This run uses the IHP SG13G2 PDK with a modified .lib file. The gates' delay, capacitance and power values were changed, so the results differ from those of the original IHP SG13G2. The other PDK files (.lef, .gds, wire RC) are unchanged.

===== config.mk =====
export PLATFORM = ihp-sg13g2
export DESIGN_NAME = seg_scan_ctrl
export DESIGN_NICKNAME = d
export VERILOG_FILES = /design/src/rtl/seg_scan_ctrl.sv
export SDC_FILE = /design/constraint.sdc
export NUM_CORES = 1
export LEC_CHECK = 0
export BUFFER_PORTS_ARGS = -buffer_cell sg13g2_buf_2
export CAP_MARGIN = 0
export CORE_UTILIZATION = 41
export DETAILED_ROUTE_END_ITERATION = 12
export GPL_TIMING_DRIVEN = 1
export HOLD_SLACK_MARGIN = 0.03
export LIB_FILES = /design/modified/sg13g2_stdcell_typ_1p20V_25C.lib
export SETUP_SLACK_MARGIN = 0.5
export SLEW_MARGIN = 40
export SYNTH_ARGS = -nofsm -noshare
export SYNTH_HDL_FRONTEND = slang
export SYNTH_SLANG_ARGS = --single-unit

===== constraint.sdc =====
create_clock -name clk -period 1.54 [get_ports clk]
set_clock_uncertainty 0.05 [all_clocks]
set_input_delay 0.077 -clock clk [delete_from_list [all_inputs] [get_ports clk]]
set_output_delay 0.077 -clock clk [all_outputs]
set_load 0.1 [all_outputs]

===== src/rtl/seg_scan_ctrl.sv =====
// Time-multiplexed scan controller for a multi-digit seven-segment display.
// Double-buffered frames: a load sits in a pending buffer and is committed to
// the active buffer only at a frame boundary or when scanning starts.
//
// Ports:
//   clk, rst_n   rising-edge clock, async active-low reset
//   enable       1 = scan, 0 = all digits dark (returns to IDLE)
//   load_valid   load_data holds a new frame (nibble k = load_data[4k+3:4k])
//   load_ready   pending buffer empty; a load is accepted on valid && ready
//   blank_mask   bit k = 1 keeps digit k dark
//   nibble_out   nibble for the shared segment decoder
//   digit_sel    one-hot active-high digit enable
//   frame_done   one-cycle pulse at the end of the last digit's dwell
module seg_scan_ctrl #(
  parameter int NUM_DIGITS   = 4,
  parameter int DWELL_CYCLES = 1000,
  parameter int BLANK_CYCLES = 16
) (
  input  logic                    clk,
  input  logic                    rst_n,
  input  logic                    enable,
  input  logic                    load_valid,
  input  logic [4*NUM_DIGITS-1:0] load_data,
  output logic                    load_ready,
  input  logic [NUM_DIGITS-1:0]   blank_mask,
  output logic [3:0]              nibble_out,
  output logic [NUM_DIGITS-1:0]   digit_sel,
  output logic                    frame_done
);

  localparam int MAX_CYC = (DWELL_CYCLES > BLANK_CYCLES) ? DWELL_CYCLES : BLANK_CYCLES;
  localparam int TW      = $clog2(MAX_CYC + 1);
  localparam int IW      = $clog2(NUM_DIGITS);

  localparam logic [TW-1:0] DWELL_LAST = TW'(DWELL_CYCLES - 1);
  localparam logic [TW-1:0] BLANK_LAST = TW'(BLANK_CYCLES - 1);
  localparam logic [IW-1:0] IDX_LAST   = IW'(NUM_DIGITS - 1);

  typedef enum logic [1:0] {
    IDLE  = 2'd0,
    BLANK = 2'd1,
    SHOW  = 2'd2
  } state_t;

  state_t                  state, state_nxt;
  logic [IW-1:0]           idx, idx_nxt;
  logic [TW-1:0]           timer, timer_nxt;
  logic                    commit;
  logic                    frame_done_nxt;
  logic [NUM_DIGITS-1:0]   sel_nxt;
  logic [3:0]              nibble_nxt;
  logic [4*NUM_DIGITS-1:0] active;
  logic [4*NUM_DIGITS-1:0] pending;
  logic                    pend_vld;

  assign load_ready = !pend_vld;

  always_comb begin
    state_nxt      = state;
    idx_nxt        = idx;
    timer_nxt      = timer;
    commit         = 1'b0;
    frame_done_nxt = 1'b0;
    sel_nxt        = '0;
    nibble_nxt     = nibble_out;

    case (state)
      IDLE: begin
        if (enable) begin
          commit    = 1'b1;
          idx_nxt   = '0;
          timer_nxt = '0;
          state_nxt = BLANK;
        end
      end

      BLANK: begin
        if (!enable) begin
          state_nxt = IDLE;
          idx_nxt   = '0;
          timer_nxt = '0;
        end else begin
          // Nibble is settled during the dark gap so it never changes while lit.
          nibble_nxt = active[{idx, 2'b00} +: 4];
          if (timer == BLANK_LAST) begin
            state_nxt = SHOW;
            timer_nxt = '0;
          end else begin
            timer_nxt = timer + 1'b1;
          end
        end
      end

      SHOW: begin
        if (!enable) begin
          state_nxt = IDLE;
          idx_nxt   = '0;
          timer_nxt = '0;
        end else begin
          // Enable is registered from the current SHOW state, so the lit window
          // trails the state by one clock but keeps exactly DWELL_CYCLES length.
          sel_nxt = (NUM_DIGITS'(1) << idx) & ~blank_mask;
          if (timer == DWELL_LAST) begin
            state_nxt = BLANK;
            timer_nxt = '0;
            if (idx == IDX_LAST) begin
              idx_nxt        = '0;
              frame_done_nxt = 1'b1;
              commit         = 1'b1;
            end else begin
              idx_nxt = idx + 1'b1;
            end
          end else begin
            timer_nxt = timer + 1'b1;
          end
        end
      end

      default: begin
        state_nxt = IDLE;
        idx_nxt   = '0;
        timer_nxt = '0;
      end
    endcase
  end

  always_ff @(posedge clk or negedge rst_n) begin
    if (!rst_n) begin
      state      <= IDLE;
      idx        <= '0;
      timer      <= '0;
      active     <= '0;
      pending    <= '0;
      pend_vld   <= 1'b0;
      nibble_out <= '0;
      digit_sel  <= '0;
      frame_done <= 1'b0;
    end else begin
      state      <= state_nxt;
      idx        <= idx_nxt;
      timer      <= timer_nxt;
      nibble_out <= nibble_nxt;
      digit_sel  <= sel_nxt;
      frame_done <= frame_done_nxt;
      // Commit looks at the registered pend_vld only; a load arriving on the
      // commit edge therefore waits for the following boundary.
      if (commit && pend_vld) begin
        active   <= pending;
        pend_vld <= 1'b0;
      end else if (load_valid && !pend_vld) begin
        pending  <= load_data;
        pend_vld <= 1'b1;
      end
    end
  end

endmodule


===== ihp-sg13g2_excerpts/config.mk =====
# Excerpt of ihp-sg13g2/config.mk
# A value set with ?= is a default, which the design's own settings replace.
export DONT_USE_CELLS += \
sg13g2_lgcp_1 \
sg13g2_sighold \
sg13g2_slgcp_1 \
sg13g2_dfrbp_2
export CORE_MARGIN ?= 17.5
export PLACE_DENSITY ?= 0.65
export MIN_ROUTING_LAYER    ?= Metal2
export MAX_ROUTING_LAYER    ?= Metal5

===== ihp-sg13g2_excerpts/tech.lef =====
# Excerpt of ihp-sg13g2/lef/sg13g2_tech.lef
LAYER Metal2
  TYPE ROUTING ;
  DIRECTION VERTICAL ;
  PITCH 0.48 ;
  WIDTH 0.20 ;
END Metal2
LAYER Metal3
  TYPE ROUTING ;
  DIRECTION HORIZONTAL ;
  PITCH 0.42 ;
  WIDTH 0.20 ;
END Metal3
LAYER Metal4
  TYPE ROUTING ;
  DIRECTION VERTICAL ;
  PITCH 0.48 ;
  WIDTH 0.20 ;
END Metal4
LAYER Metal5
  TYPE ROUTING ;
  DIRECTION HORIZONTAL ;
  PITCH 0.42 ;
  WIDTH 0.20 ;
END Metal5
# Excerpt of ihp-sg13g2/lef/sg13g2_stdcell.lef
SITE CoreSite
  CLASS CORE ;
  SIZE 0.48 BY 3.78 ;
END CoreSite

===== ihp-sg13g2_excerpts/setRC.tcl =====
# Excerpt of ihp-sg13g2/setRC.tcl
# Resistance in kohm and capacitance in pF, per um of wire. Final timing uses extracted values instead.
set_layer_rc -layer Metal2 -resistance 2.53519E-03 -capacitance 1.69121E-04
set_layer_rc -layer Metal3 -resistance 1.54329E-03 -capacitance 1.82832E-04
set_layer_rc -layer Metal4 -resistance 6.31424E-04 -capacitance 1.66454E-04
set_layer_rc -layer Metal5 -resistance 6.84051E-04 -capacitance 8.57431E-05
set_wire_rc -signal -resistance 2.07259E-03 -capacitance 1.73072E-04
set_wire_rc -clock -resistance 2.48603E-03 -capacitance 1.44812E-04

===== ihp-sg13g2_excerpts/modified/cells.lib =====
/* modified .lib: these are not the original PDK's values */
/* An excerpt, not the whole library; the values are the modified ones that the flow read. Cells:
   for some kinds of gate, the type with the most instances after synthesis of run 1. Some cells of
   the worst setup path after synthesis of run 1 are included. Delay tables are given for some arcs
   of that path, cut to the rows and columns near its slews and loads. Where several tables fit an
   arc's edges, the slowest sets its delay; tables that set no delay on this path are left out. The
   other tables are samples, cut to their first index points. Everything else is left out. */
/* /design/modified/sg13g2_stdcell_typ_1p20V_25C.lib (modified) */
library (sg13g2_stdcell_typ_1p20V_25C) {
  delay_model : table_lookup;
  capacitive_load_unit (1,pf);
  leakage_power_unit : "1pW";
  time_unit : "1ns";
  voltage_unit : "1V";
  nom_voltage : 1.2;
  power_lut_template (POWER_7x7ds1) {
    variable_1 : input_transition_time;
    variable_2 : total_output_net_capacitance;
  }
  lu_table_template (TIMING_DELAY_7x7ds1) {
    variable_1 : input_net_transition;
    variable_2 : total_output_net_capacitance;
  }
  power_lut_template (passive_POWER_7x1ds1) {
    variable_1 : input_transition_time;
  }
  cell (sg13g2_a21o_1) {
    area : 12.7008;
    cell_leakage_power : 177.292;
    pin (X) {
      direction : "output";
      function : "((A1*A2)+B1)";
    }
    pin (A1) {
      direction : "input";
      capacitance : 0.00304369;
    }
    pin (A2) {
      direction : "input";
      capacitance : 0.00314422;
    }
    pin (B1) {
      direction : "input";
      capacitance : 0.00294743;
    }
  }
  cell (sg13g2_a221oi_1) {
    area : 14.5152;
    pin (Y) {
      direction : "output";
      function : "!((A1*A2)+(B1*B2)+C1)";
      timing () {
        related_pin : "B2";
        timing_sense : negative_unate;
        timing_type : combinational;
        when : "(A1 * !A2 * B1 * !C1)";
        cell_fall (TIMING_DELAY_7x7ds1) {
          index_1 ("0.174, 0.3294, 0.6408, 1.263");
          index_2 ("0.001, 0.0234");
          values ( \
            "0.152646, 0.326384", \
            "0.196648, 0.408474", \
            "0.257488, 0.53806", \
            "0.335776, 0.729412" \
          );
        }
      }
    }
    pin (A1) {
      direction : "input";
      capacitance : 0.00332254;
    }
    pin (A2) {
      direction : "input";
      capacitance : 0.00336277;
    }
    pin (B1) {
      direction : "input";
      capacitance : 0.00327547;
    }
    pin (B2) {
      direction : "input";
      capacitance : 0.00338306;
    }
    pin (C1) {
      direction : "input";
      capacitance : 0.00319861;
    }
  }
  cell (sg13g2_and3_1) {
    area : 12.7008;
    cell_leakage_power : 118.796;
    pin (X) {
      direction : "output";
      function : "(A*B*C)";
      timing () {
        related_pin : "A";
        timing_sense : positive_unate;
        timing_type : combinational;
        cell_rise (TIMING_DELAY_7x7ds1) {
          index_1 ("0.0186, 0.0966");
          index_2 ("0.001, 0.0234");
          values ( \
            "0.0952944, 0.175438", \
            "0.129002, 0.209687" \
          );
        }
      }
    }
    pin (A) {
      direction : "input";
      capacitance : 0.00316965;
    }
    pin (B) {
      direction : "input";
      capacitance : 0.00314301;
    }
    pin (C) {
      direction : "input";
      capacitance : 0.0031531;
    }
  }
  cell (sg13g2_buf_1) {
    area : 7.2576;
    cell_leakage_power : 102.595;
    pin (X) {
      direction : "output";
      function : "A";
    }
    pin (A) {
      direction : "input";
      capacitance : 0.0024671;
    }
  }
  cell (sg13g2_buf_8) {
    area : 23.5872;
    pin (X) {
      direction : "output";
      function : "A";
      timing () {
        related_pin : "A";
        timing_sense : positive_unate;
        timing_type : combinational;
        cell_fall (TIMING_DELAY_7x7ds1) {
          index_1 ("0.0186, 0.0966");
          index_2 ("0.001, 0.1872");
          values ( \
            "0.0762794, 0.155587", \
            "0.12124, 0.202011" \
          );
        }
      }
    }
    pin (A) {
      direction : "input";
      capacitance : 0.0093367;
    }
  }
  cell (sg13g2_dfrbpq_1) {
    area : 48.9888;
    cell_leakage_power : 408.413;
    pin (Q) {
      direction : "output";
      function : "IQ";
      timing () {
        related_pin : "CLK";
        timing_sense : non_unate;
        timing_type : rising_edge;
        cell_fall (TIMING_DELAY_7x7ds1) {
          index_1 ("0.0186, 0.0966");
          index_2 ("0.001, 0.0234");
          values ( \
            "0.174342, 0.236303", \
            "0.21684, 0.278944" \
          );
        }
      }
    }
    pin (CLK) {
      direction : "input";
      capacitance : 0.00326822;
      internal_power () {
        rise_power (passive_POWER_7x1ds1) {
          index_1 ("0.0186, 0.0966, 0.174");
          values ( \
            "0.0118201, 0.0114067, 0.011435" \
          );
        }
      }
    }
    pin (D) {
      direction : "input";
      capacitance : 0.00167515;
    }
    pin (RESET_B) {
      direction : "input";
      capacitance : 0.00600226;
    }
    ff (IQ,IQN) {
      clear : "RESET_B'";
      clocked_on : "CLK";
      next_state : "D";
    }
  }
  cell (sg13g2_inv_1) {
    area : 5.4432;
    cell_leakage_power : 82.5342;
    pin (Y) {
      direction : "output";
      function : "!(A)";
      timing () {
        related_pin : "A";
        timing_sense : negative_unate;
        timing_type : combinational;
        cell_rise (TIMING_DELAY_7x7ds1) {
          index_1 ("0.0186, 0.0966, 0.174");
          index_2 ("0.001, 0.0234, 0.039");
          values ( \
            "0.0376334, 0.155361, 0.234491", \
            "0.0728951, 0.233104, 0.315386", \
            "0.0905105, 0.294685, 0.386564" \
          );
        }
      }
    }
    pin (A) {
      direction : "input";
      capacitance : 0.00398576;
    }
  }
  cell (sg13g2_mux2_1) {
    area : 18.144;
    cell_leakage_power : 231.559;
    pin (X) {
      direction : "output";
      function : "(!S*A0)+(S*A1)";
      timing () {
        related_pin : "A0";
        timing_sense : positive_unate;
        timing_type : combinational;
        cell_rise (TIMING_DELAY_7x7ds1) {
          index_1 ("0.0186, 0.0966, 0.174");
          index_2 ("0.001, 0.0234, 0.039");
          values ( \
            "0.132974, 0.251837, 0.32655", \
            "0.192748, 0.312171, 0.387047", \
            "0.233424, 0.35435, 0.429466" \
          );
        }
      }
      internal_power () {
        related_pin : "S";
        rise_power (POWER_7x7ds1) {
          index_1 ("0.0186, 0.0966");
          index_2 ("0.001, 0.0234");
          values ( \
            "0.0102568, 0.0106868", \
            "0.0101535, 0.0105618" \
          );
        }
      }
    }
    pin (A0) {
      direction : "input";
      capacitance : 0.00258591;
    }
    pin (A1) {
      direction : "input";
      capacitance : 0.00268269;
    }
    pin (S) {
      direction : "input";
      capacitance : 0.00469679;
    }
  }
  cell (sg13g2_nand2b_2) {
    area : 14.5152;
    pin (Y) {
      direction : "output";
      function : "!(!A_N*B)";
      timing () {
        related_pin : "A_N";
        timing_sense : positive_unate;
        timing_type : combinational;
        cell_fall (TIMING_DELAY_7x7ds1) {
          index_1 ("0.0186, 0.0966, 0.174");
          index_2 ("0.001, 0.0468, 0.078");
          values ( \
            "0.0917928, 0.205174, 0.277922", \
            "0.133402, 0.247028, 0.319869", \
            "0.161908, 0.276932, 0.3498" \
          );
        }
      }
    }
    pin (A_N) {
      direction : "input";
      capacitance : 0.0020677;
    }
    pin (B) {
      direction : "input";
      capacitance : 0.00527872;
    }
  }
  cell (sg13g2_nand4_1) {
    area : 10.8864;
    cell_leakage_power : 72.3417;
    pin (Y) {
      direction : "output";
      function : "!(A*B*C*D)";
      internal_power () {
        related_pin : "D";
        rise_power (POWER_7x7ds1) {
          index_1 ("0.0186, 0.0966");
          index_2 ("0.001, 0.0234, 0.039");
          values ( \
            "0.00239979, 0.00236124, 0.00235849", \
            "0.00219189, 0.0022757, 0.00222327" \
          );
        }
      }
    }
    pin (A) {
      direction : "input";
      capacitance : 0.00269877;
    }
    pin (B) {
      direction : "input";
      capacitance : 0.00282972;
    }
    pin (C) {
      direction : "input";
      capacitance : 0.00284733;
    }
    pin (D) {
      direction : "input";
      capacitance : 0.00281938;
    }
  }
  cell (sg13g2_nor2_1) {
    area : 7.2576;
    cell_leakage_power : 56.388;
    pin (Y) {
      direction : "output";
      function : "!(A+B)";
    }
    pin (A) {
      direction : "input";
      capacitance : 0.00413532;
    }
    pin (B) {
      direction : "input";
      capacitance : 0.00396992;
    }
  }
  cell (sg13g2_nor4_2) {
    area : 21.7728;
    pin (Y) {
      direction : "output";
      function : "!(A+B+C+D)";
      timing () {
        related_pin : "A";
        timing_sense : negative_unate;
        timing_type : combinational;
        cell_rise (TIMING_DELAY_7x7ds1) {
          index_1 ("0.0186, 0.0966");
          index_2 ("0.001, 0.0468");
          values ( \
            "0.17459, 0.606199", \
            "0.214556, 0.647028" \
          );
        }
      }
    }
    pin (A) {
      direction : "input";
      capacitance : 0.00783208;
    }
    pin (B) {
      direction : "input";
      capacitance : 0.00777534;
    }
    pin (C) {
      direction : "input";
      capacitance : 0.007714;
    }
    pin (D) {
      direction : "input";
      capacitance : 0.0075262;
    }
  }
  cell (sg13g2_o21ai_1) {
    area : 9.072;
    cell_leakage_power : 172.23;
    pin (Y) {
      direction : "output";
      function : "!((A1+A2)*B1)";
      timing () {
        related_pin : "A1";
        timing_sense : negative_unate;
        timing_type : combinational;
        cell_rise (TIMING_DELAY_7x7ds1) {
          index_1 ("0.0186, 0.0966, 0.174");
          index_2 ("0.001, 0.0234, 0.039");
          values ( \
            "0.0942465, 0.315314, 0.466687", \
            "0.134441, 0.361005, 0.512778", \
            "0.160576, 0.400109, 0.552437" \
          );
        }
      }
    }
    pin (A1) {
      direction : "input";
      capacitance : 0.00428187;
    }
    pin (A2) {
      direction : "input";
      capacitance : 0.00424256;
    }
    pin (B1) {
      direction : "input";
      capacitance : 0.00407623;
    }
  }
  cell (sg13g2_or2_1) {
    area : 9.072;
    cell_leakage_power : 94.2139;
    pin (X) {
      direction : "output";
      function : "(A+B)";
      timing () {
        related_pin : "B";
        timing_sense : positive_unate;
        timing_type : combinational;
        cell_fall (TIMING_DELAY_7x7ds1) {
          index_1 ("0.174, 0.3294");
          index_2 ("0.001, 0.0234");
          values ( \
            "0.250348, 0.369891", \
            "0.309207, 0.434124" \
          );
        }
      }
    }
    pin (A) {
      direction : "input";
      capacitance : 0.00222187;
    }
    pin (B) {
      direction : "input";
      capacitance : 0.00206741;
    }
  }
  cell (sg13g2_xnor2_1) {
    area : 14.5152;
    cell_leakage_power : 194.767;
    pin (Y) {
      direction : "output";
      function : "!(A^B)";
      timing () {
        related_pin : "A";
        timing_sense : non_unate;
        timing_type : combinational;
        cell_rise (TIMING_DELAY_7x7ds1) {
          index_1 ("0.0186, 0.0966");
          index_2 ("0.001, 0.0234, 0.039");
          values ( \
            "0.0881217, 0.301992, 0.447682", \
            "0.132739, 0.354104, 0.500384" \
          );
        }
      }
    }
    pin (A) {
      direction : "input";
      capacitance : 0.00730833;
    }
    pin (B) {
      direction : "input";
      capacitance : 0.0066148;
    }
  }
}

(results with the modified .lib)
**Word level (Yosys, flattened, before mapping)**

Index checks and enable logic that the tools add are counted.

- Register bits after elaboration: 56
- Input port bits: 24
- Output and inout port bits: 10
- Logic and storage cells: 62

- Add/subtract/negate cells: 2
- Eq/ne operators: 9
- Shift-type cells: 2
- Multiplexer cells: 28
- Bitwise logic cells: 3
- Reduce and logical (&&, ||, !) cells: 9

Operators by type and width:

| operator | number |
|---|---|
| $mux 10 | 5 |
| $pmux 10 s3 | 1 |
| $mux 2 | 10 |
| $shiftx 16x5->4 | 1 |
| $pmux 2 s3 | 2 |
| $add 10x1->10 const B | 1 |
| $eq 10x10->1 const B | 1 |
| $eq 10x4->1 const B | 1 |
| $mux 4 | 2 |
| $mux 1 | 7 |
| $ne 3x3->1 const B | 2 |
| $reduce_and 3->1 | 2 |
| $and 4x4->4 | 1 |
| $eq 2x2->1 const B | 2 |
| $ne 2x2->1 const B | 2 |
| $not 4->4 | 1 |
| $reduce_and 2->1 | 2 |
| $shl 1x2->4 const A | 1 |
| $add 2x1->2 const B | 1 |
| $eq 2x1->1 const B | 1 |
| $logic_and 1x1->1 | 2 |
| $logic_not 2->1 | 1 |
| $pmux 1 s2 | 1 |
| $reduce_bool 2->1 | 1 |
| 2 further kinds | 2 |

**Logic depth before layout (Yosys ltp)**

Gate-level depths: netlist of run 1.

- Depth after elaboration: 8
- Mapped depth: 7
- Depth with buffers taken out: 4

**Least setup slack after synthesis of run 1**

Ideal clock, no wire load.

- Kind: reg2reg
- From: register state[0]
- To: register pend_vld
- Library setup time: 0.146 ns
- Arrival time: 1.496 ns
- Data required time: 1.344 ns
- Path slack: -0.152 ns
- Stages on the path, launching flop included: 7
- Buffers on the path: 2
- Period minus slack after synthesis: 1.692 ns
- Cells stage by stage: dfrbpq_1 buf_8 nand2b_2 buf_8 nor4_2 a221oi_1 or2_1

- Word-level cells in the longest chain between the ends: 4
- Elaborated cells on any way between the ends: 6
- Classes of those cells: eq/ne: 1; mux: 2; reduce/logical: 3

RTL lines:

| what | RTL line | text |
|---|---|---|
| from (decl) | 45 | `state_t state, state_nxt;` |
| from (signal assigned) | 139 | `state <= state_nxt;` |
| $eq 2x2->1 / $logic_not 2->1 (equally long branches) | 67 | `case (state)` |
| $pmux 1 s2 * | 67 |  |
| $logic_and 1x1->1 * | 147 | `if (commit && pend_vld) begin` |
| $mux 1 / $reduce_bool 2->1 (equally long branches) | -- |  |
| to (signal assigned) | 134 | `pend_vld <= 1'b0;` |
| to (signal assigned) | 149 | `pend_vld <= 1'b0;` |
| to (signal assigned) | 152 | `pend_vld <= 1'b1;` |
| to (decl) | 54 | `logic pend_vld;` |

Mark *: on every way between the ends. The rest lies on a longest branch, timed or not.
A chain may end at the register's enable or synchronous reset.

**Worst setup path in the final report of run 1**

- From: register state[0]
- To: register active[14]

- Word-level cells in the longest chain between the ends: 3
- Elaborated cells on any way between the ends: 4
- Classes of those cells: eq/ne: 1; mux: 1; reduce/logical: 2

RTL lines:

| what | RTL line | text |
|---|---|---|
| $eq 2x2->1 / $logic_not 2->1 (equally long branches) | 67 |  |
| $pmux 1 s2 * | 67 |  |
| $logic_and 1x1->1 * | 147 |  |
| to (signal assigned) | 148 | `active <= pending;` |
| to (decl) | 52 | `logic [4*NUM_DIGITS-1:0] active;` |

Marked as above.

**Cells and area after synthesis of run 1, for the excerpt's cell types**

Instances and area:

| library cell | number | area (sq um) |
|---|---|---|
| dfrbpq_1 | 56 | 2743.4 |
| nand4_1 | 38 | 413.7 |
| mux2_1 | 22 | 399.2 |
| o21ai_1 | 22 | 199.6 |
| buf_1 | 19 | 137.9 |
| a21o_1 | 17 | 215.9 |
| nor2_1 | 11 | 79.8 |
| xnor2_1 | 8 | 116.1 |
| inv_1 | 6 | 32.7 |
| buf_8 | 5 | 117.9 |
| or2_1 | 4 | 36.3 |
| and3_1 | 3 | 38.1 |
| nor4_2 | 1 | 21.8 |
| a221oi_1 | 1 | 14.5 |
| nand2b_2 | 1 | 14.5 |
| types not in the excerpt (16) | 86 | 890.8 |
| all cells | 300 | 5472.2 |

**Slew, load and delay along the worst setup path after synthesis of run 1**

Ideal clock, no wire load.

- Kind: reg2reg
- Clock arrival at the launching flip-flop: 0.0000 ns

Arcs:

| library cell | timing arc | edges | input transition (ns) | fanout | load (pF) | arc delay (ns) | arrival at the output (ns) |
|---|---|---|---|---|---|---|---|
| dfrbpq_1 | CLK to Q | rise to fall | 0.0000 | 1 | 0.0092 | 0.1868 | 0.1868 |
| buf_8 | A to X | fall to fall | 0.0429 | 9 | 0.0338 | 0.1043 | 0.2912 |
| nand2b_2 | A_N to Y | fall to fall | 0.0350 | 1 | 0.0092 | 0.1208 | 0.4119 |
| buf_8 | A to X | fall to fall | 0.0472 | 10 | 0.0423 | 0.1105 | 0.5224 |
| nor4_2 | A to Y | fall to rise | 0.0388 | 6 | 0.0317 | 0.4747 | 0.9971 |
| a221oi_1 | B2 to Y | rise to fall | 0.5090 | 1 | 0.0020 | 0.2432 | 1.2403 |
| or2_1 | B to X | fall to fall | 0.1781 | 1 | 0.0017 | 0.2556 | 1.4959 |

- Arrival time: 1.4959 ns
- Data required time: 1.3442 ns
- Path slack: -0.1517 ns

(results with the modified .lib)
==> summary.txt, run 1 <==
Layout area overhead - 35.97%
Synth Register Bits - 56
Syn Area/Cell - 18.24 µm²
First-pass GRT wire length - 17280 µm
Worst-Skew Late Latency - 0.31 ns
Drt first pass iters - 4
Die area - 22660 µm²
Largest family of logic cells by synthesized area - simple AND/OR/NAND/NOR gates
WP data required - 1.66 ns
Kind of cell adding the most delay to the critical path - simple AND/OR/NAND/NOR gates
Max-fanout violation count - 0
Reg area - 2765 µm²
Antenna-violating nets left - 0
PD cells - 610.5 nW/µm²
Clock Pin Slew Worst Setup and Hold Paths - 0.07 ns
Final period util - 94.84%
Wire per inst - 24.83 µm
Post-route setup slack - 0.07944 ns
Worst-Margin Slew - 0.3553 ns
Global Route Usage Sum - 6.666%
Setup TNS - 0 ns
Via count - 2739
Hold Path Class - in -> async
Synthesized area - 5472 µm²
Mux contribution to synthesized area - 10.08%
Congestion Overflow GR - 0
Port bufs - 33
Internal power - 3.495 mW
CP Max Fanout - 7
Max Cap Viol - 0
Power Total - 4.543 mW
Final net count - 470
TritonCTS Buffers - 9
Die Y - 150.5 µm
Synth area leader - dfrbpq_1
Core area - 13060 µm²
CP cell instances - nand2b_2 -> nor4_2 -> buf_2 -> buf_8 -> buf_16 -> nand4_1 -> nand4_1
Row cnt - 30
Antenna Cells - 0
Top cells by count, synth - dfrbpq_1, nand4_1, nand2_1
CP most frequent cell - nand4_1
CP Capture Type - flip-flop
RSZ-0062 raised after global routing - yes
Pre-CTS WS - 0.009308 ns
Slowest cell on the critical path - dfrbpq_2
Status - finished clean
Antenna violations before repair - 0
# DRC - 0
Largest net degree at the start of global routing - 9
Post-synthesis xor/xnor area fraction - 2.653%
Final Hold Vio Count - 0
Share of layout cells above drive strength 1 - 29.71%
Vias per std cell - 6.073
Slowest Stage Delay on Critical Path - 0.23 ns
CTS tree - done
Max Fclk - 684.7 MHz
Post-synthesis compound-gate area fraction - 8.852%
Worst R2R Setup Slack - 0.08 ns
Leak - 310.2 nW
Minimum clock period after layout - 1.461 ns
Drt total wl - 11200 µm
Worst EP arrival - 1.58 ns
WHS - 0.1676 ns
Routability congestion estimate - 0.4716
Tapcell Cnt - 0
Yosys cell types - 31
IO Pins - 34
Slew Limit Fails - 0
Post-synthesis cell count - 300
Net load switching power - 1.048 mW
Top_reg_cell synth - dfrbpq_1
Starting density of the core - 41.89%
H-tree level count - 3
Peak supply drop - 7.758 mV
Area of the multi-input gates - 2576 µm²
Clk sinks - 56
YS warnings - 1
Final setup violation count - 0
Clock Root Buffer - buf_4
Number of global-route vias before repair - 2878
Synth top area share - 50.13%
Clk buf depth - 2
Logic pwr share - 22.7%
Cell with the most instances after synthesis - dfrbpq_1
Initial DRC count - 143
Slew HR - 85.83%
Setup Crit Path Kind - reg -> reg
Part of the Yosys area used for sequential elements - 50.13%
Clk pwr share - 15.6%
Post-DP HPWL - 7543 µm
Crit start category - flip-flop
Top post-synthesis cells by area - dfrbpq_1, nand4_1, mux2_1
Buf/Inv on CP - 3
Sequential Power Share - 61.7%
Layout filler cell count - 687
Die W - 150.5 µm
Post-synthesis simple-gate area fraction - 22.68%
Syn nets - 324
Sw Share - 23.06%
[per-layer routing]
metal / wire (µm) / global-route usage (%) / up-vias
Metal4: 248 / 0.1427 / 0
Metal5: 0 / 0 / -
Metal3: 4915 / 10.77 / 50
Metal2: 6037 / 16.39 / 1248
Metal1: - / - / 1441
[path summary, 6_finish.rpt]
| check | end | cells past startpoint | startpoint |
|---|---|---|---|
| worst max-delay path | active[14]$_DFFE_PN0P_ | 7 | state[0]$_DFFE_PN0P_ |
| worst min-delay path | timer[0]$_DFFE_PN0P_ | 2 | rst_n |
| worst max register to register | active[14]$_DFFE_PN0P_ | 7 | state[0]$_DFFE_PN0P_ |
| worst min register to register | digit_sel[3]$_DFF_PN0_ | 2 | idx[0]$_DFFE_PN0P_ |
| max in group asynchronous | pending[3]$_DFFE_PN0P_ | 4 | rst_n |
| min in group clk | timer[1]$_DFFE_PN0P_ | 4 | enable |
[worst reg2reg max path: cells and delay by family, from the launching register on]
| kind | cells | stage delay, ns |
|---|---|---|
| AND/OR/NAND/NOR | 4 | 0.61 |
| flip-flops | 1 | 0.23 |
| buffers and inverters | 3 | 0.43 |
[state kept, by name (all words and copies together) (netlist names)]
signal,count
pend_vld,1
nibble_out,4
state,2
active,16
pending,16
timer,10
digit_sel,4
idx,2
frame_done,1
[final cells by class]
class | instances | area share (%)
inverter | 6 | 0.5608
clock buffer | 16 | 2.438
timing repair buffer | 161 | 25.21
multi-input combinational | 212 | 34.63
sequential | 56 | 37.16
[timing repair]
| action | CTS | global route |
|---|---|---|
| setup buffers | 19 | 19 |
| hold buffers | 21 | 1 |
| pin swaps | 26 | 23 |
| endpoints found under the setup margin | 57 | 57 |
| gates resized for setup | 52 | 28 |
| endpoints found under the hold margin | 24 | 2 |
[cells by family (layout without fill, tap and decap cells)]
group	count (synthesis)	count (layout)
xor+xnor	10	10
flops	56	56
compound gates	45	45
simple gates	131	131
buf+inv	32	183
mux	26	26
[metrics by stage]
step,instances,cell area [µm²],utilization [%]
2_1_floorplan,300,5625,-
3_3_place_gp,375,6176,47.28
3_5_place_dp,375,6176,47.28
4_1_cts,431,7036,53.86
5_1_grt,451,7441,56.96
6_report,451,7441,56.96
[power by group through the flow]
stage          registers [mW]  logic (mW)  clock network, mW
2_1_floorplan            2.93       0.521                  0
3_3_place_gp             2.84       0.840                  0
3_5_place_dp             2.85       0.848                  0
4_1_cts                  2.81       0.931              0.719
5_1_grt                  2.84        1.11              0.779
6_report                 2.80        1.03              0.707
[placed cells by master, fill, tap and decap left out, drive strengths merged, types with 2 or more instances in the layout]
| cell | synthesis | routed |
|---|---|---|
| and2 | 3 | 3 |
| and3 | 3 | 3 |
| xnor2 | 8 | 8 |
| a21o | 17 | 17 |
| mux4 | 4 | 4 |
| nand2 | 33 | 33 |
| nand4 | 38 | 38 |
| nor2 | 11 | 11 |
| nor2b | 4 | 4 |
| or2 | 4 | 4 |
| xor2 | 2 | 2 |
| nand3 | 19 | 19 |
| a21oi | 3 | 3 |
| mux2 | 22 | 22 |
| dlygate4sd3 | 0 | 22 |
| nor4 | 8 | 8 |
| dfrbpq | 56 | 56 |
| a22oi | 2 | 2 |
| o21ai | 22 | 22 |
| nor3 | 5 | 5 |
| inv | 6 | 6 |
| buf | 26 | 155 |
(Power assumes the default switching activity.)
==> run 2: changes to the inputs <==
Settings changed: CORE_ASPECT_RATIO set to 1.5.
(results with the modified .lib)
==> summary.txt, run 2 (synthesized netlist as in run 1, its figures left out) <==
Status - finished clean (unchanged)
Initial DRC count - 165 (was 143)
Metal3 Use GR - 8.394% (was 10.77%)
Buf/Inv on CP - 2 (was 3)
Kind of cell adding the most delay to the critical path - simple AND/OR/NAND/NOR gates (unchanged)
Die area - 22830 µm² (was 22660 µm²)
Number of global-route vias before repair - 2671 (was 2878)
Worst-Skew Late Latency - 0.23 ns (was 0.31 ns)
Starting density of the core - 41.80% (was 41.89%)
Die Y - 176.5 µm (was 150.5 µm)
Setup Crit Path Kind - reg -> reg (unchanged)
RSZ-0062 raised after global routing - yes (unchanged)
Max-fanout violation count - 0 (unchanged)
CTS tree - done (unchanged)
Clock Pin Slew Worst Setup and Hold Paths - 0.04 ns (was 0.07 ns)
Drt first pass iters - 4 (unchanged)
Leading cell types in the layout, fill and taps excluded - buf_1, buf_2, dfrbpq_1 (unchanged)
Wire per inst - 25.58 µm (was 24.83 µm)
H-tree level count - 3 (unchanged)
Post-DP HPWL - 7866 µm (was 7543 µm)
Grt Metal4 use - 0.2403% (was 0.1427%)
Peak supply drop - 8.456 mV (was 7.758 mV)
Via count - 2648 (was 2739)
CP Capture Type - flip-flop (unchanged)
Max Cap Viol - 0 (unchanged)
Worst-Margin Slew - 0.2786 ns (was 0.3553 ns)
First-pass GRT wire length - 16930 µm (was 17280 µm)
TritonCTS Buffers - 9 (unchanged)
Final Instance Area - 7154 µm² (was 7441 µm²)
Final Hold Vio Count - 0 (unchanged)
# DRC - 0 (unchanged)
Clock Root Buffer - buf_8 (was buf_4)
Final setup violation count - 0 (unchanged)
Hold path depth - 2
Slew HR - 88.89% (was 85.83%)
Clk buf depth - 2 (unchanged)
Setup TNS - 0 ns (unchanged)
Largest net degree at the start of global routing - 9 (unchanged)
WP data required - 1.57 ns (was 1.66 ns)
Top flop regs - active: 16 flops, pending: 16 flops, timer: 10 flops (unchanged)
Congestion Overflow GR - 0 (unchanged)
Max Fclk - 679.1 MHz (was 684.7 MHz)
Top Usage Layer GRT - Metal2 (unchanged)
CP Max Fanout - 7 (unchanged)
Most common cell after layout, fill and taps aside - buf_1 (unchanged)
Cells on worst reg2reg path - 6 (was 7)
Final period util - 95.62% (was 94.84%)
Leak - 319.0 nW (was 310.2 nW)
Share of layout cells above drive strength 1 - 30.37% (was 29.71%)
Layout area overhead - 30.74% (was 35.97%)
Cell depth of the worst setup path - 6 (was 7)
Crit start category - flip-flop (unchanged)
Drt total wl - 10950 µm (was 11200 µm)
Global Route Usage Sum - 6.559% (was 6.666%)
Die W - 129.3 µm (was 150.5 µm)
Minimum clock period after layout - 1.473 ns (was 1.461 ns)
Slowest Stage Delay on Critical Path - 0.27 ns (was 0.23 ns)
Tapcell Cnt - 0 (unchanged)
Slowest cell on the critical path - nor4_2 (was dfrbpq_2)
Row cnt - 37 (was 30)
Antenna Cells - 0 (unchanged)
Metal2 Use GR - 18.62% (was 16.39%)
PD cells - 674.9 nW/µm² (was 610.5 nW/µm²)
Final net count - 447 (was 470)
Port bufs - 33 (unchanged)
Hold Path Class - in -> reg (was in -> async)
Post-place instance area - 6115 µm² (was 6176 µm²)
Slew Limit Fails - 0 (unchanged)
Clk sinks - 56 (unchanged)
Routability congestion estimate - 0.4655 (was 0.4716)
Antenna violations before repair - 0 (unchanged)
CP cell instances - nand2b_2 -> nor4_2 -> buf_2 -> buf_1 -> a21o_1 -> nand4_1 (was nand2b_2 -> nor4_2 -> buf_2 -> buf_8 -> buf_16 -> nand4_1 -> nand4_1)
Layout filler cell count - 711 (was 687)
IO Pins - 34 (unchanged)
Core area - 13090 µm² (was 13060 µm²)
Vias per std cell - 6.187 (was 6.073)
Antenna-violating nets left - 0 (unchanged)
Worst EP arrival - 1.50 ns (was 1.58 ns)
## run 2: changes by cell type in the layout (fill, tap and decap cells not counted), sizes merged
cell,previous run,this run
buf,155,150
dlygate4sd3,22,4
## run 2: final timing paths
path | start | end | slack, ns
max | state[0]$_DFFE_PN0P_ | active[3]$_DFFE_PN0P_ | 0.07
min | load_data[14] | pending[14]$_DFFE_PN0P_ | 0.07
max reg2reg | state[0]$_DFFE_PN0P_ | active[3]$_DFFE_PN0P_ | 0.07
min reg2reg | pending[15]$_DFFE_PN0P_ | active[15]$_DFFE_PN0P_ | 0.35
max in group asynchronous | rst_n | timer[0]$_DFFE_PN0P_ | 0.83
min in group asynchronous | rst_n | pending[7]$_DFFE_PN0P_ | 0.12
## run 2: what timing repair did
action,CTS,global route
pin swaps,31,28
hold buffers,4,0
setup endpoints to repair,55,57
resized for setup,58,31
setup buffers,19,13
hold endpoints to repair,4,0
## run 2: power breakdown
group | internal (mW) | switching (mW)
logic | 0.515 | 0.481
clock network | 0.630 | 0.381
registers | 2.62 | 0.201
## run 2: per-stage QoR
stage | hold WS, ns | power, mW | util [%] | std cells | worst slack (ns)
floorplan | 0.1062 | 3.456 | - | 300 | -0.08024
global placement | 0.2021 | 3.678 | 46.71 | 376 | 0.06024
detailed placement | 0.1947 | 3.697 | 46.71 | 376 | 0.05277
CTS | 0.05515 | 4.778 | 52.28 | 415 | 0.1042
global route | 0.05528 | 5.004 | 54.65 | 428 | -0.002103
finish | 0.07106 | 4.828 | 54.65 | 428 | 0.06742
## run 2: per-layer routing
metal,vias up,wire length [µm]
Metal1,1400,-
Metal3,79,3625
Metal2,1169,6679
Metal5,-,0
Metal4,0,646
## run 2: final cells by class
type,count,area (µm²),area share [%]
Clock buffer,16,263.1,3.677
Inverter,6,39.92,0.5580
Multi-Input combinational cell,212,2562,35.81
Sequential cell,56,2763,38.63
Timing Repair Buffer,138,1526,21.33
